<file path="config.mk">
export PLATFORM = ihp-sg13g2
export DESIGN_NAME = imm_gen_stage
export DESIGN_NICKNAME = d
export VERILOG_FILES = /design/src/rtl/imm_gen_stage_pkg.sv /design/src/rtl/imm_gen_stage_core.sv /design/src/rtl/imm_gen_stage.sv
export SDC_FILE = /design/constraint.sdc
export NUM_CORES = 1
export LEC_CHECK = 0
export ABC_AREA = 1
export BUFFER_PORTS_ARGS = -buffer_cell sg13g2_buf_2
export CAP_MARGIN = 20
export CELL_PAD_IN_SITES_DETAIL_PLACEMENT = 2
export CELL_PAD_IN_SITES_GLOBAL_PLACEMENT = 2
export CORE_MARGIN = 25
export CORE_UTILIZATION = 32
export CTS_CLUSTER_SIZE = 8
export DETAILED_ROUTE_END_ITERATION = 8
export GPL_TIMING_DRIVEN = 0
export PLACE_DENSITY_LB_ADDON = 0.12
export SETUP_SLACK_MARGIN = 0.3
export SLEW_MARGIN = 20
export SYNTH_ARGS = -nofsm -noshare
export SYNTH_HDL_FRONTEND = slang
export SYNTH_SLANG_ARGS = --single-unit
export TNS_END_PERCENT = 10
</file>
<file path="constraint.sdc">
create_clock -name i_clk -period 3.22 [get_ports i_clk]
set_clock_uncertainty 0.05 [all_clocks]
set_input_delay 0.161 -clock i_clk [delete_from_list [all_inputs] [get_ports i_clk]]
set_output_delay 0.161 -clock i_clk [all_outputs]
set_load 0.03 [all_outputs]
</file>
<file path="src/rtl/imm_gen_stage_pkg.sv">
// Shared constants for the immediate-generation stage: XLEN width codes,
// immediate type codes, RV opcodes and a PC-relative opcode helper.
package imm_gen_stage_pkg;

    localparam logic [1:0] XLEN_32b = 2'd1;
    localparam logic [1:0] XLEN_64b = 2'd2;

    typedef enum logic [2:0] {
        IMM_I    = 3'd0,
        IMM_S    = 3'd1,
        IMM_B    = 3'd2,
        IMM_U    = 3'd3,
        IMM_J    = 3'd4,
        IMM_Z    = 3'd5,
        IMM_SH   = 3'd6,
        IMM_NONE = 3'd7
    } imm_type_e;

    localparam logic [6:0] OPC_LUI       = 7'b0110111;
    localparam logic [6:0] OPC_AUIPC     = 7'b0010111;
    localparam logic [6:0] OPC_JAL       = 7'b1101111;
    localparam logic [6:0] OPC_JALR      = 7'b1100111;
    localparam logic [6:0] OPC_BRANCH    = 7'b1100011;
    localparam logic [6:0] OPC_LOAD      = 7'b0000011;
    localparam logic [6:0] OPC_STORE     = 7'b0100011;
    localparam logic [6:0] OPC_OP_IMM    = 7'b0010011;
    localparam logic [6:0] OPC_OP_IMM_32 = 7'b0011011;
    localparam logic [6:0] OPC_SYSTEM    = 7'b1110011;

    // Opcodes whose result needs pc+imm precomputed.
    function automatic logic is_pc_rel(input logic [6:0] opc);
        return (opc == OPC_AUIPC) || (opc == OPC_JAL) || (opc == OPC_BRANCH);
    endfunction

endpackage

</file>
<file path="src/rtl/imm_gen_stage_core.sv">
// Combinational immediate decoder: classifies the opcode and builds the
// W-bit immediate, shift-arith flag and illegal-encoding flag.
module imm_expand_core
    import imm_gen_stage_pkg::*;
#(
    parameter int W = 64
) (
    input  logic [31:0]  instr_i,
    output logic [W-1:0] imm_o,
    output imm_type_e    type_o,
    output logic         shift_arith_o,
    output logic         illegal_o
);

    logic [6:0] opcode_s;
    logic       is_shift_s;
    logic       wide_shamt_s;

    assign opcode_s   = instr_i[6:0];
    assign is_shift_s = (instr_i[14:12] == 3'b001) || (instr_i[14:12] == 3'b101);

    // Classify the immediate type and detect unsupported encodings.
    always_comb begin
        type_o       = IMM_NONE;
        illegal_o    = 1'b0;
        wide_shamt_s = 1'b0;
        case (opcode_s)
            OPC_LUI, OPC_AUIPC: type_o = IMM_U;
            OPC_JAL:            type_o = IMM_J;
            OPC_JALR, OPC_LOAD: type_o = IMM_I;
            OPC_STORE:          type_o = IMM_S;
            OPC_BRANCH:         type_o = IMM_B;
            OPC_OP_IMM: begin
                if (is_shift_s) begin
                    type_o       = IMM_SH;
                    wide_shamt_s = (W == 64);
                    // 5-bit shamt forms reserve bit 25
                    illegal_o    = (W != 64) && instr_i[25];
                end else begin
                    type_o = IMM_I;
                end
            end
            OPC_OP_IMM_32: begin
                if (is_shift_s) begin
                    type_o    = IMM_SH;
                    illegal_o = instr_i[25];
                end else begin
                    type_o = IMM_I;
                end
                // word ops only exist on a 64-bit datapath
                illegal_o = illegal_o | (W != 64);
            end
            OPC_SYSTEM: begin
                if (instr_i[14]) begin
                    type_o = IMM_Z;
                end else begin
                    type_o = IMM_NONE;
                end
            end
            default: begin
                type_o    = IMM_NONE;
                illegal_o = 1'b1;
            end
        endcase
    end

    // Assemble the extended immediate for the decoded type.
    always_comb begin
        imm_o         = {W{1'b0}};
        shift_arith_o = 1'b0;
        case (type_o)
            IMM_I:  imm_o = W'($signed(instr_i[31:20]));
            IMM_S:  imm_o = W'($signed({instr_i[31:25], instr_i[11:7]}));
            IMM_B:  imm_o = W'($signed({instr_i[31], instr_i[7], instr_i[30:25],
                                        instr_i[11:8], 1'b0}));
            IMM_J:  imm_o = W'($signed({instr_i[31], instr_i[19:12], instr_i[20],
                                        instr_i[30:21], 1'b0}));
            IMM_U:  imm_o = W'($signed({instr_i[31:12], 12'h000}));
            IMM_Z:  imm_o = W'(instr_i[19:15]);
            IMM_SH: begin
                shift_arith_o = instr_i[30];
                if (wide_shamt_s) begin
                    imm_o = W'(instr_i[25:20]);
                end else begin
                    imm_o = W'(instr_i[24:20]);
                end
            end
            default: imm_o = {W{1'b0}};
        endcase
    end

endmodule

</file>
<file path="src/rtl/imm_gen_stage.sv">
// Registered immediate-generation stage: decodes on the input side,
// precomputes pc+imm and stores results in a 2-entry skid buffer.
module imm_gen_stage
    import imm_gen_stage_pkg::*;
#(
    parameter logic [1:0] XLEN = XLEN_64b,
    localparam int        W    = 1 << (32'(XLEN) + 4)
) (
    input  logic         i_clk,
    input  logic         i_rst_n,
    input  logic         i_flush,
    input  logic         i_valid,
    output logic         o_ready,
    input  logic [31:0]  i_instr,
    input  logic [W-1:0] i_pc,
    output logic         o_valid,
    input  logic         i_ready,
    output logic [W-1:0] o_imm,
    output logic [2:0]   o_imm_type,
    output logic [W-1:0] o_target,
    output logic         o_shift_arith,
    output logic         o_illegal
);

    typedef struct packed {
        logic [W-1:0] imm;
        logic [W-1:0] target;
        logic [2:0]   imm_type;
        logic         shift_arith;
        logic         illegal;
    } entry_t;

    logic [W-1:0] imm_s;
    imm_type_e    type_s;
    logic         shift_arith_s;
    logic         illegal_s;
    entry_t       new_s;
    logic         push_s;
    logic         pop_s;

    // out_q is the head shown on the outputs; skid_q holds the second entry.
    logic [1:0]   count_q, count_d;
    entry_t       out_q, out_d;
    entry_t       skid_q, skid_d;

    imm_expand_core #(.W(W)) u_core (
        .instr_i       (i_instr),
        .imm_o         (imm_s),
        .type_o        (type_s),
        .shift_arith_o (shift_arith_s),
        .illegal_o     (illegal_s)
    );

    assign o_ready = (count_q != 2'd2);
    assign o_valid = (count_q != 2'd0);
    assign push_s  = i_valid && o_ready;
    assign pop_s   = o_valid && i_ready;

    // Package the decoded instruction with its precomputed branch target.
    always_comb begin
        new_s.imm         = imm_s;
        new_s.imm_type    = type_s;
        new_s.shift_arith = shift_arith_s;
        new_s.illegal     = illegal_s;
        if (is_pc_rel(i_instr[6:0])) begin
            new_s.target = i_pc + imm_s;
        end else begin
            new_s.target = {W{1'b0}};
        end
    end

    // Next state of the skid buffer for push/pop/flush.
    always_comb begin
        count_d = count_q;
        out_d   = out_q;
        skid_d  = skid_q;
        if (i_flush) begin
            count_d = 2'd0;
        end else begin
            case (count_q)
                2'd0: begin
                    if (push_s) begin
                        out_d   = new_s;
                        count_d = 2'd1;
                    end else begin
                        count_d = 2'd0;
                    end
                end
                2'd1: begin
                    if (push_s && pop_s) begin
                        out_d = new_s;
                    end else if (push_s) begin
                        skid_d  = new_s;
                        count_d = 2'd2;
                    end else if (pop_s) begin
                        count_d = 2'd0;
                    end else begin
                        count_d = 2'd1;
                    end
                end
                2'd2: begin
                    if (pop_s) begin
                        out_d   = skid_q;
                        count_d = 2'd1;
                    end else begin
                        count_d = 2'd2;
                    end
                end
                default: count_d = 2'd0;
            endcase
        end
    end

    // Buffer state registers with asynchronous clear.
    always_ff @(posedge i_clk or negedge i_rst_n) begin
        if (!i_rst_n) begin
            count_q <= 2'd0;
            out_q   <= '0;
            skid_q  <= '0;
        end else begin
            count_q <= count_d;
            out_q   <= out_d;
            skid_q  <= skid_d;
        end
    end

    assign o_imm         = out_q.imm;
    assign o_imm_type    = out_q.imm_type;
    assign o_target      = out_q.target;
    assign o_shift_arith = out_q.shift_arith;
    assign o_illegal     = out_q.illegal;

endmodule

</file>
# After elaboration in Yosys (flattened, before gate mapping)
# Index checks and enable logic that the tools add are counted.
op_classes:
  addsub: 1
  n_eq_ne: 25
  muxes: 22
  bitwise_logic: 2
  n_reduce_logical: 16
ops:
  columns: ["op", "count"]
  rows:
  - ["$pmux 64 s7", 1]
  - ["$mux 133", 3]
  - ["$pmux 133 s3", 1]
  - ["$add 64x64->64", 1]
  - ["$mux 64", 1]
  - ["$eq 7x7->1 const B", 4]
  - ["$eq 7x5->1 const B", 3]
  - ["$pmux 3 s7", 1]
  - ["$eq 7x6->1 const B", 2]
  - ["$eq 3x3->1 const B", 4]
  - ["$mux 2", 5]
  - ["$reduce_or 9->1", 1]
  - ["$ne 2x2->1 const B", 4]
  - ["$eq 7x2->1 const B", 1]
  - ["$eq 3x1->1 const B", 2]
  - ["$eq 3x2->1 const B", 2]
  - ["$mux 1", 6]
  - ["$mux 6", 1]
  - ["$pmux 2 s3", 1]
  - ["$reduce_or 2->1", 3]
  - ["$reduce_and 5->1", 1]
  - ["$reduce_and 4->1", 1]
  - ["$logic_and 1x1->1", 3]
  - ["$logic_not 3->1", 1]
  - ["10 further kinds", 13]
totals:
  register_bits: 268
  inputBits: 101
  out_inout_bits: 135
  elab_cells: 77

# Logic depth before layout (Yosys ltp)
# Gate-level depths: netlist of the first run.
logic_depth:
  depth_word: 10
  depth_mapped: 51
  ltp_nobuf: 50

# Modules after synthesis
# Synthesis of the first run repeated with hierarchy kept, for this count alone.
unflattened:
  hier_cells: 2138
  hier_area_um2: 28427.9
by_module_without_submodules:
  columns: ["mod", "n_inst", "cells_each", "area_per_inst_um2", "seq_area_each_um2"]
  rows:
  - ["imm_gen_stage", 1, 1973, 27108.9, 13129.0]
  - ["imm_expand_core", 1, 165, 1319.0, 0.0]

# Least setup slack after synthesis of the first run
# Ideal clock, no wire load.
synth_path:
  path_type: "input to register"
  start: "in i_instr[6]"
  end: "reg out_q (netlist bit o_target[59])"
  setup_time_ns: 0.117
  t_arrival_ns: 3.000
  required_time_ns: 3.053
  setup_slack_ns: 0.052
  path_stages: 48
  n_path_buf: 1
  path_cell_list: "buf_8 -> nand2_2 -> nor2_2 -> nand3_1 -> nand3_1 -> inv_2 -> nand2_2 -> nand4_1 -> nand2_2 -> nor2_2 -> nand2_2 -> nand2_2 -> nand2_2 -> nor2b_2 -> nand2_2 -> nand2_2 -> nand2_2 -> o21ai_1 -> [12 not listed] -> nand2_2 -> nand2b_2 -> nand2_2 -> nand2_2 -> nand2_2 -> nand2_2 -> nand2_2 -> nand2_2 -> nand2_2 -> nand2_2 -> nand2_2 -> nand2_2 -> nand2_2 -> nand3_1 -> nand3_1 -> nand2_2 -> nand2b_2 -> nand2_2"
synth_between:
  elab_chain_len: 9
synth_lines:
  columns: ["element", "line_no", "source"]
  rows:
  - ["start: declaration", "imm_gen_stage.sv:14", "input logic [31:0] i_instr,"]
  - ["$eq 7x5->1, or another cell as far along", "imm_gen_stage_pkg.sv:32, imm_gen_stage_core.sv:27", null]
  - ["$reduce_or 2->1 (on tied branches)", null, null]
  - ["$pmux 3 s7", "imm_gen_stage_core.sv:27", "case (opcode_s)"]
  - ["$eq 3x3->1, or another cell as far along", "imm_gen_stage_core.sv:71", "case (type_o)"]
  - ["$pmux 64 s7", "imm_gen_stage_core.sv:71", null]
  - ["$add 64x64->64", "imm_gen_stage.sv:66", "new_s.target = i_pc + imm_s;"]
  - ["$mux 64 (*)", "imm_gen_stage.sv:65", "if (is_pc_rel(i_instr[6:0])) begin"]
  - ["$mux 133 (on tied branches)", "imm_gen_stage.sv:90, imm_gen_stage.sv:82", null]
  - ["$pmux 133 s3 (*)", "imm_gen_stage.sv:80", "case (count_q)"]
  - ["end signal: assignment", "imm_gen_stage.sv:122", "out_q <= out_d;"]
  - ["end: declaration", "imm_gen_stage.sv:43", "entry_t out_q, out_d;"]
# Every way passes the cells marked *; elsewhere a longest branch is shown, timed or not. The select of a mux whose other input is x is not followed.
# A chain may end at the register's enable or synchronous reset.

# Worst setup path in the final report of the first run
layout_path:
  start: "in i_instr[0]"
  end: "reg out_q (netlist bit o_target[1])"
# The elaborated chain is that of the path after synthesis.

==> flow_metrics.env, run 1 <==
export IMPL_p_leak_uw=2.681
export IMPL_status="finished, violations left"
export IMPL_cp_required_ns=3.34
export IMPL_drv_fanout=0
export IMPL_gp_congestion=0.5328
export IMPL_crit_arrival_ns=4.35
export IMPL_cts_tree="built"
export IMPL_syn_cell_area_um2=23420
export IMPL_hold_violations=0
export IMPL_clockBufferDepth=3
export IMPL_antenna_cells=0
export IMPL_ys_warn_count=1
export IMPL_reg2reg_depth=12
export IMPL_layout_nets=2569
export IMPL_dr_first_iter_drc_count=914
export IMPL_cts_root_buf="buf_8"
export IMPL_maxCapViolations=0
export IMPL_synth_distinct_cells=33
export IMPL_worstHoldPathCells=3
export IMPL_antenna_found_initial=0
export IMPL_cts_buffers=31
export IMPL_clk_pin_slew_ns=0.03
export IMPL_p_per_area_nw_per_um2=240.7
export IMPL_irDropWorstVdd_mv=10.68
export IMPL_crit_path_frequent_cell="buf_1"
export IMPL_grt_pass1_vias=15597
export IMPL_highest_layer="Metal4"
export IMPL_port_buffers=234
export IMPL_crit_path_max_incr_delay_ns=0.19
export IMPL_taps=0
export IMPL_clkLatencyLatePin_ns=0.32
export IMPL_wl_metal3_um=37900
export IMPL_io_pins=236
export IMPL_grt_overflow=0
export IMPL_final_min_clock_period_ns=4.232
export IMPL_track_usage_pct=10.96
export IMPL_drive_above_1_share_pct=26.00
export IMPL_finalPower_uw=7554
export IMPL_area_delta_synth_final_pct=33.99
export IMPL_hold_end="skid_q[1]"
export IMPL_yosys_area_top_type="dfrbpq_1"
export IMPL_hold_start="i_instr[30]"
export IMPL_synth_avg_cell_area_um2=13.45
export IMPL_ys_ff_latch=204
export IMPL_die_y_um=320.5
export IMPL_max_freq_mhz=236.3
export IMPL_design_area_um2=31380
export IMPL_drc=0
export IMPL_holdWs_ns=0.05687
export IMPL_vias=15119
export IMPL_reg2reg_slack_ns=0.56
export IMPL_grt_pass1_wl_um=127000
export IMPL_grt_setup_unrepaired="true"
export IMPL_cp_startpoint="i_instr[0]"
export IMPL_worst_setup_path_start_kind="primary input"
export IMPL_synth_fp_nets=1842
export IMPL_crit_path_end_kind="register"
export IMPL_row_count=71
export IMPL_die_width_um=320.5
export IMPL_synthTopCellsByArea="dfrbpq_1 43%, a21oi_1 12%, o21ai_1 6.9%"
export IMPL_first_pass_iters=4
export IMPL_min_period_over_period_pct=131.4
export IMPL_post_drt_wl_per_cell_um=37.39
export IMPL_route_metal4_wl_um=3806
export IMPL_cp_slowest_cell="nand3_1"
export IMPL_slew_viol_final=0
export IMPL_viasPerCell=6.124
export IMPL_routed_wl_um=92330
export IMPL_tightest_slew_ns=0.4114
export IMPL_reg2reg_to="o_target[4]"
export IMPL_path_max_fanout=3
export IMPL_cts_num_sinks=204
export IMPL_layout_commonest_cell="buf_1"
export IMPL_dieArea_um2=102700
export IMPL_netlist_area_leader_share_pct=42.67
export IMPL_violations="negative setup slack"
export IMPL_htree_levels=2
export IMPL_hp_class="in2reg"
export IMPL_crit_type="in2reg"
export IMPL_metal2_length_um=50620
export IMPL_dpl_cell_area_um2=26450
export IMPL_grt_max_degree=9
export IMPL_dp_hpwl_um=66420
export IMPL_r2r_start="count_q[1]"
export IMPL_relSlewSlack_pct=83.59
export IMPL_setup_viol=80
export IMPL_final_core_utilization_pct=43.34
export IMPL_antenna_left=0
export IMPL_netlist_instances=1741
export IMPL_start_util_pct=32.35
export IMPL_core_area_um2=72400
export IMPL_ys_seq_area_share_pct=42.67
export IMPL_final_cell_mix="449 x buf_1, 324 x buf_2, 253 x a21oi_1, 204 x dfrbpq_1"
export IMPL_setup_slack_ns=-1.012
[critical path: cells and delay by family]
family,cells,cell delay [ns]
buffers and inverters,40,3.19
AOI/OAI and AO/OA,5,0.43
and+or+nand+nor,6,0.53
[how the worst max path moves through the flow]
stage | end | cells after the start
after floorplan | o_target[59] | 48
after global placement | o_target[54] | 44
after detailed placement | o_target[63] | 31
after CTS | o_target[6] | 47
after global routing | o_target[1] | 51
final | o_target[1] | 51
[per-stage QoR]
step | setup slack [ns] | std cells | TNS [ns]
2_1_floorplan | 0.05849 | 1741 | 0
3_3_place_gp | -0.9287 | 1975 | -39.49
3_5_place_dp | -1.344 | 2097 | -55.96
4_1_cts | -0.1151 | 2399 | -1.674
5_1_grt | -1.152 | 2469 | -44.97
6_report | -1.012 | 2469 | -28.18
[synth_stat cells (all sizes together)]
library cell  count
a21o             83
a21oi           314
a221oi            5
a22oi             9
and2             18
buf             113
dfrbpq          204
dlygate4sd2       2
inv             219
mux2              6
nand2           217
nand2b           12
nand3            45
nand3b            4
nand4             4
nor2            224
nor2b            26
nor3             15
nor4              3
o21ai           179
xnor2            38
xor2              1
[logic make-up after synthesis]
kind of cell    count (synthesis)  share of synthesized area [%]
mux                             6                         0.4648
compound gates                590                          24.32
xor+xnor                       39                          2.417
flops                         204                          42.67
simple gates                  568                          20.43
buf+inv                       334                          9.692
[flip-flops by register name, indices dropped and copies added (netlist names)]
signal / cells
o_illegal: 1
count_q: 2
o_imm_type: 3
o_target: 64
o_shift_arith: 1
skid_q: 101
o_imm: 32
[metal layers]
| metal | track usage, % | vias up |
|---|---|---|
| Metal5 | 0 | - |
| Metal4 | 0.9673 | 0 |
| Metal3 | 16.43 | 388 |
| Metal2 | 27.66 | 7416 |
| Metal1 | - | 7315 |
[where the power goes]
part | internal [uW] | switching (uW)
Clock | 1370 | 829
Combinational | 429 | 733
Sequential | 4020 | 163
[cell type report]
| class | instances | area [um^2] |
|---|---|---|
| Buffer | 115 | 1074 |
| Timing Repair Buffer | 694 | 5924 |
| Clock buffer | 33 | 1388 |
| Fill cell | 5057 | 41020 |
| Inverter | 219 | 1239 |
| Multi-Input combinational cell | 1203 | 11750 |
| Clock inverter | 1 | 10.89 |
| Sequential cell | 204 | 9994 |
[what timing repair did]
| item | 4_1_cts | 5_1_grt |
|---|---|---|
| pin swaps | 41 | 37 |
| cloned | 0 | 0 |
| hold buffers | 3 | 0 |
| endpoints found under the setup margin | 80 | 119 |
| setup buffers | 265 | 70 |
| endpoints found under the hold margin | 3 | 0 |
| resized for setup | 115 | 139 |
No activity file was read; power rests on OpenSTA's default activity.
==> inputs of run 2 (changes only) <==
Settings changed: CORE_UTILIZATION 32 to 36.
Clock period 3.22 ns to 4.5 ns, I/O delays scaled along.
==> run 2 against run 1 <==
Against the previous run:
- the flow now finishes without violations
- setup slack improved by 1.6 ns
- worst hold slack improved by 0.044 ns
- clock power decreased by 30%
- sequential power decreased by 29%
- count of clock-buffer cells in the layout unchanged
- die area decreased by 9.4%
- via count decreased by 13%
- design area decreased by 11%
- final cell count decreased by 13%
- flip-flop and latch count unchanged
- global-route usage decreased by 0.28 points
- first-iteration DRC count decreased by 21%
- largest cell class unchanged
- highest routed layer is now Metal5
==> flow_metrics.env, run 2 (synthesized netlist as in run 1, its figures left out) <==
export IMPL_drc=0
export IMPL_routed_wl_um=77970
export IMPL_grt_setup_unrepaired="false"
export IMPL_track_usage_pct=10.68
export IMPL_viasPerCell=6.152
export IMPL_tightest_slew_ns=0.4165
export IMPL_grt_pass1_wl_um=113400
export IMPL_vias=13203
export IMPL_core_area_um2=64430
export IMPL_crit_type="in2reg"
export IMPL_cts_root_buf="buf_8"
export IMPL_dieArea_um2=93060
export IMPL_min_period_over_period_pct=86.69
export IMPL_drv_fanout=0
export IMPL_grt_max_degree=9
export IMPL_gp_congestion=0.5349
export IMPL_io_pins=236
export IMPL_setup_viol=0
export IMPL_antenna_left=0
export IMPL_crit_path_max_incr_delay_ns=0.22
export IMPL_area_delta_synth_final_pct=19.47
export IMPL_dpl_cell_area_um2=26420
export IMPL_final_cell_mix="314 x a21oi_1, 241 x buf_2, 228 x buf_1, 213 x nor2_1, 208 x inv_1"
export IMPL_seq_area_um2=9994
export IMPL_final_min_clock_period_ns=3.901
export IMPL_grt_overflow=0
export IMPL_clk_pin_slew_ns=0.03
export IMPL_cts_buffers=31
export IMPL_antenna_found_initial=0
export IMPL_first_pass_iters=4
export IMPL_clkLatencyLatePin_ns=0.31
export IMPL_dp_hpwl_um=65120
export IMPL_taps=0
export IMPL_holdWs_ns=0.1005
export IMPL_crit_arrival_ns=4.04
export IMPL_p_leak_uw=2.366
export IMPL_relSlewSlack_pct=83.39
export IMPL_antenna_cells=0
export IMPL_cp_slowest_cell="xnor2_1"
export IMPL_grt_pass1_vias=14443
export IMPL_irDropWorstVdd_mv=3.035
export IMPL_port_buffers=234
export IMPL_largest_reg_flops=101
export IMPL_design_area_um2=27980
export IMPL_slew_viol_final=0
export IMPL_cts_tree="built"
export IMPL_post_drt_wl_per_cell_um=36.33
export IMPL_status="finished clean"
export IMPL_finalPower_uw=5267
export IMPL_multi_input_area_um2=11170
export IMPL_cp_required_ns=4.64
export IMPL_row_count=67
export IMPL_path_max_fanout=8
export IMPL_nFillCells=4470
export IMPL_max_freq_mhz=256.4
export IMPL_maxCapViolations=0
export IMPL_dr_first_iter_drc_count=718
export IMPL_start_util_pct=36.35
export IMPL_layout_nets=2246
export IMPL_crit_path_end_kind="register"
export IMPL_p_per_area_nw_per_um2=188.2
export IMPL_hp_class="in2reg"
export IMPL_top_register="skid_q"
export IMPL_hold_violations=0
export IMPL_die_y_um=305.1
export IMPL_layout_commonest_cell="a21oi_1"
export IMPL_die_width_um=305.1
export IMPL_drive_above_1_share_pct=19.20
export IMPL_clockBufferDepth=3
export IMPL_cts_num_sinks=204
export IMPL_htree_levels=2
export IMPL_worst_setup_path_start_kind="primary input"
export IMPL_crit_path_frequent_cell="nand2_2"
-- run 2: changes by cell type in the layout (fill, tap and decap cells not counted), sizes merged --
cell,before,now
buf,837,516
dlygate4sd3,3,1
-- run 2: layer usage --
metal / routed length (um) / vias to the layer above / global-route usage (%)
Metal1: - / 6674 / -
Metal2: 42210 / 6392 / 26.21
Metal3: 35130 / 133 / 17.37
Metal4: 620 / 4 / 0.009150
Metal5: 10 / - / 0
-- run 2: where the power goes --
group	switching, uW	total, uW	internal [uW]
sequential	113	2990	2880
clock	567	1550	982
combinational	462	722	260
total	1140	5270	4120
-- run 2: worst paths after layout --
kind	from	endpoint	slack (ns)	cells after the start
setup / recovery	i_instr[0]	o_target[52]	0.60	48
hold / removal	i_instr[26]	skid_q[75]	0.10	3
setup reg to reg	count_q[1]	o_target[9]	1.83	12
hold reg to reg	o_target[60]	o_target[60]	0.24	2
max in group asynchronous	i_rst_n	skid_q[131]	3.18	5
min in group asynchronous	i_rst_n	skid_q[33]	0.44	3
-- run 2: worst max-delay path: cells and delay by family --
kind,cells,cell delay [ns]
buf+inv,7,0.61
xor+xnor,1,0.22
simple gates,38,2.75
compound gates,2,0.21
-- run 2: stage by stage --
stage	TNS [ns]	std cells	worst slack, ns	utilization, %
2_1_floorplan	0	1741	1.268	-
3_3_place_gp	0	1975	0.3792	39.65
3_5_place_dp	-0.1192	2096	-0.05784	41.01
4_1_cts	0	2131	0.3876	43.21
5_1_grt	0	2146	0.2300	43.43
6_report	0	2146	0.5991	43.43
-- run 2: timing repair --
item,4_1_cts,5_1_grt
pin swaps,0,8
endpoints found under the hold margin,1,0
endpoints found under the setup margin,2,21
setup buffers,0,15
hold buffers,1,0
gates resized for setup,1,8
-- run 2: area by class of cell --
cell class	instances	area share [%]
buffer	115	3.748
clock buffer	33	4.961
clock inverter	1	0.03891
inverter	219	4.371
multi-input combinational	1203	39.93
sequential	204	35.72
timing repair buffer	371	11.24
==> inputs of run 3 (changes only) <==
Settings changed: BUFFER_PORTS_ARGS -buffer_cell sg13g2_buf_2 to not set, CORE_UTILIZATION 36 to 39, DONT_BUFFER_PORTS set to 1.
==> run 3 against run 2 <==
Against the previous run:
- count of clock-buffer cells in the layout did not move
- global-route usage rose by 0.20 points
- maximum frequency rose by 1.0%
- first-iteration DRC count fell by 6.3%
- final cell count fell by 13%
- die area fell by 6.5%
- routed wire length fell by 6.2%
- via count fell by 8.0%
- core utilization fell by 0.19 points
- non-clock buffer count fell by 278
- largest cell class unchanged
==> flow_metrics.env, run 3 (synthesized netlist as in run 1, its figures left out) <==
export IMPL_max_freq_mhz=259.0
export IMPL_cts_buffers=31
export IMPL_track_usage_pct=10.88
export IMPL_clockBufferDepth=3
export IMPL_tightest_slew_ns=0.4121
export IMPL_row_count=64
export IMPL_taps=0
export IMPL_slew_viol_final=0
export IMPL_io_pins=236
export IMPL_crit_type="in2reg"
export IMPL_port_buffers=0
export IMPL_p_leak_uw=2.174
export IMPL_grt_overflow=0
export IMPL_routed_wl_um=73160
export IMPL_antenna_found_initial=0
export IMPL_crit_path_end_kind="register"
export IMPL_worst_setup_path_start_kind="primary input"
export IMPL_relSlewSlack_pct=83.57
export IMPL_reg2reg_depth=12
export IMPL_grt_pass1_vias=13231
export IMPL_dieArea_um2=87060
export IMPL_irDropWorstVdd_mv=3.944
export IMPL_first_pass_iters=4
export IMPL_hp_class="in2async"
export IMPL_grt_setup_unrepaired="false"
export IMPL_cts_num_sinks=204
export IMPL_gp_congestion=0.5403
export IMPL_clk_pin_slew_ns=0.03
export IMPL_crit_path_max_incr_delay_ns=0.22
export IMPL_path_max_fanout=8
export IMPL_antenna_cells=0
export IMPL_min_period_over_period_pct=85.81
export IMPL_cts_tree="built"
export IMPL_cp_slowest_cell="a221oi_1"
export IMPL_crit_path_frequent_cell="buf_1"
export IMPL_swShare_pct=21.11
export IMPL_reg2reg_to="o_target[9]"
export IMPL_drc=0
export IMPL_power_internal_uw=4054
export IMPL_clkLatencyLatePin_ns=0.31
export IMPL_final_min_clock_period_ns=3.861
export IMPL_dp_hpwl_um=59590
export IMPL_cp_startpoint="i_instr[0]"
export IMPL_htree_levels=2
export IMPL_p_per_area_nw_per_um2=201.2
export IMPL_layout_nets=1968
export IMPL_drv_fanout=0
export IMPL_cts_root_buf="buf_8"
export IMPL_start_util_pct=39.62
export IMPL_layout_commonest_cell="a21oi_1"
export IMPL_final_setup_tns_ns=0
export IMPL_drive_above_1_share_pct=9.208
export IMPL_nFillCells=4026
export IMPL_core_area_um2=59110
export IMPL_r2r_start="count_q[1]"
export IMPL_crit_arrival_ns=4.01
export IMPL_area_delta_synth_final_pct=9.111
export IMPL_cp_required_ns=4.65
export IMPL_antenna_left=0
export IMPL_setup_viol=0
export IMPL_power_frac_comb_pct=10.0
export IMPL_finalPower_uw=5141
export IMPL_die_width_um=295.1
export IMPL_hold_violations=0
export IMPL_status="finished clean"
export IMPL_top_register="skid_q"
export IMPL_pwr_share_seq_pct=59.6
export IMPL_grt_pass1_wl_um=106100
export IMPL_switching_power_uw=1085
export IMPL_maxCapViolations=0
export IMPL_reg2reg_slack_ns=1.81
export IMPL_viasPerCell=6.505
export IMPL_critPathTopFamily="buffers and inverters"
export IMPL_grt_max_degree=205
export IMPL_largest_reg_flops=101
export IMPL_vias=12152
export IMPL_die_y_um=295.1
export IMPL_dr_first_iter_drc_count=673
export IMPL_clkPwrFrac_pct=30.4
export IMPL_post_drt_wl_per_cell_um=39.16
export IMPL_cp_num_buf_inv=12
export IMPL_final_cell_mix="314 x a21oi_1, 214 x nor2_1, 209 x inv_1, 204 x dfrbpq_1, 183 x buf_1"
==> run 3: cell types whose count changed in the layout (fill, tap and decap cells not counted), sizes merged <==
cell | before | now
buf | 516 | 235
dlygate4sd3 | 1 | 4
==> run 3: through the flow <==
step | worst slack (ns) | util, % | cells | area (um^2) | hold slack (ns)
floorplan | 1.268 | - | 1741 | 23420 | 0.2275
global placement | 0.4809 | 39.62 | 1741 | 23420 | 0.2348
detailed placement | 0.02499 | 40.68 | 1827 | 24040 | 0.2366
CTS | 0.3600 | 43.16 | 1865 | 25510 | 0.005627
global route | 0.3033 | 43.23 | 1868 | 25550 | 0.01003
finish | 0.6388 | 43.23 | 1868 | 25550 | 0.004622
==> run 3: how the worst max path moves through the flow <==
stage	end	cells after the start	slack [ns]
finish	o_target[63]	30	0.64
global route	o_target[54]	47	0.30
CTS	o_target[62]	30	0.36
detailed placement	o_target[62]	30	0.02
global placement	o_target[54]	45	0.48
floorplan	o_target[59]	48	1.27
==> run 3: per-layer routing <==
| metal | GRT usage (%) | share of wire, % | routed length, um | up-vias |
|---|---|---|---|---|
| Metal5 | 0 | 0 | 0 | - |
| Metal4 | 0.5074 | 2.0 | 1492 | 0 |
| Metal3 | 17.91 | 46 | 33760 | 133 |
| Metal2 | 25.93 | 52 | 37910 | 5925 |
| Metal1 | - | - | - | 6094 |
==> run 3: power groups by stage <==
stage          logic (uW)  registers (uW)  clock network [uW]
4_1_cts               516            3070                1560
2_1_floorplan         370            3040                   0
3_5_place_dp          509            3080                   0
3_3_place_gp          461            3080                   0
6_report              516            3060                1560
5_1_grt               586            3090                1630
==> run 3: layout make-up <==
cell class | count | area [um^2] | share of cell area [%]
buffer | 115 | 1049 | 4.104
clock buffer | 33 | 1388 | 5.432
clock inverter | 1 | 10.89 | 0.04260
inverter | 219 | 1221 | 4.778
multi-input combinational | 1203 | 11160 | 43.66
sequential | 204 | 9994 | 39.11
timing repair buffer | 93 | 734.8 | 2.876
==> run 3: repair_timing <==
action | 4_1_cts | 5_1_grt
resized for setup | 0 | 3
endpoints found under the hold margin | 5 | 0
setup buffers | 0 | 3
endpoints found under the setup margin | 0 | 19
hold buffers | 4 | 0
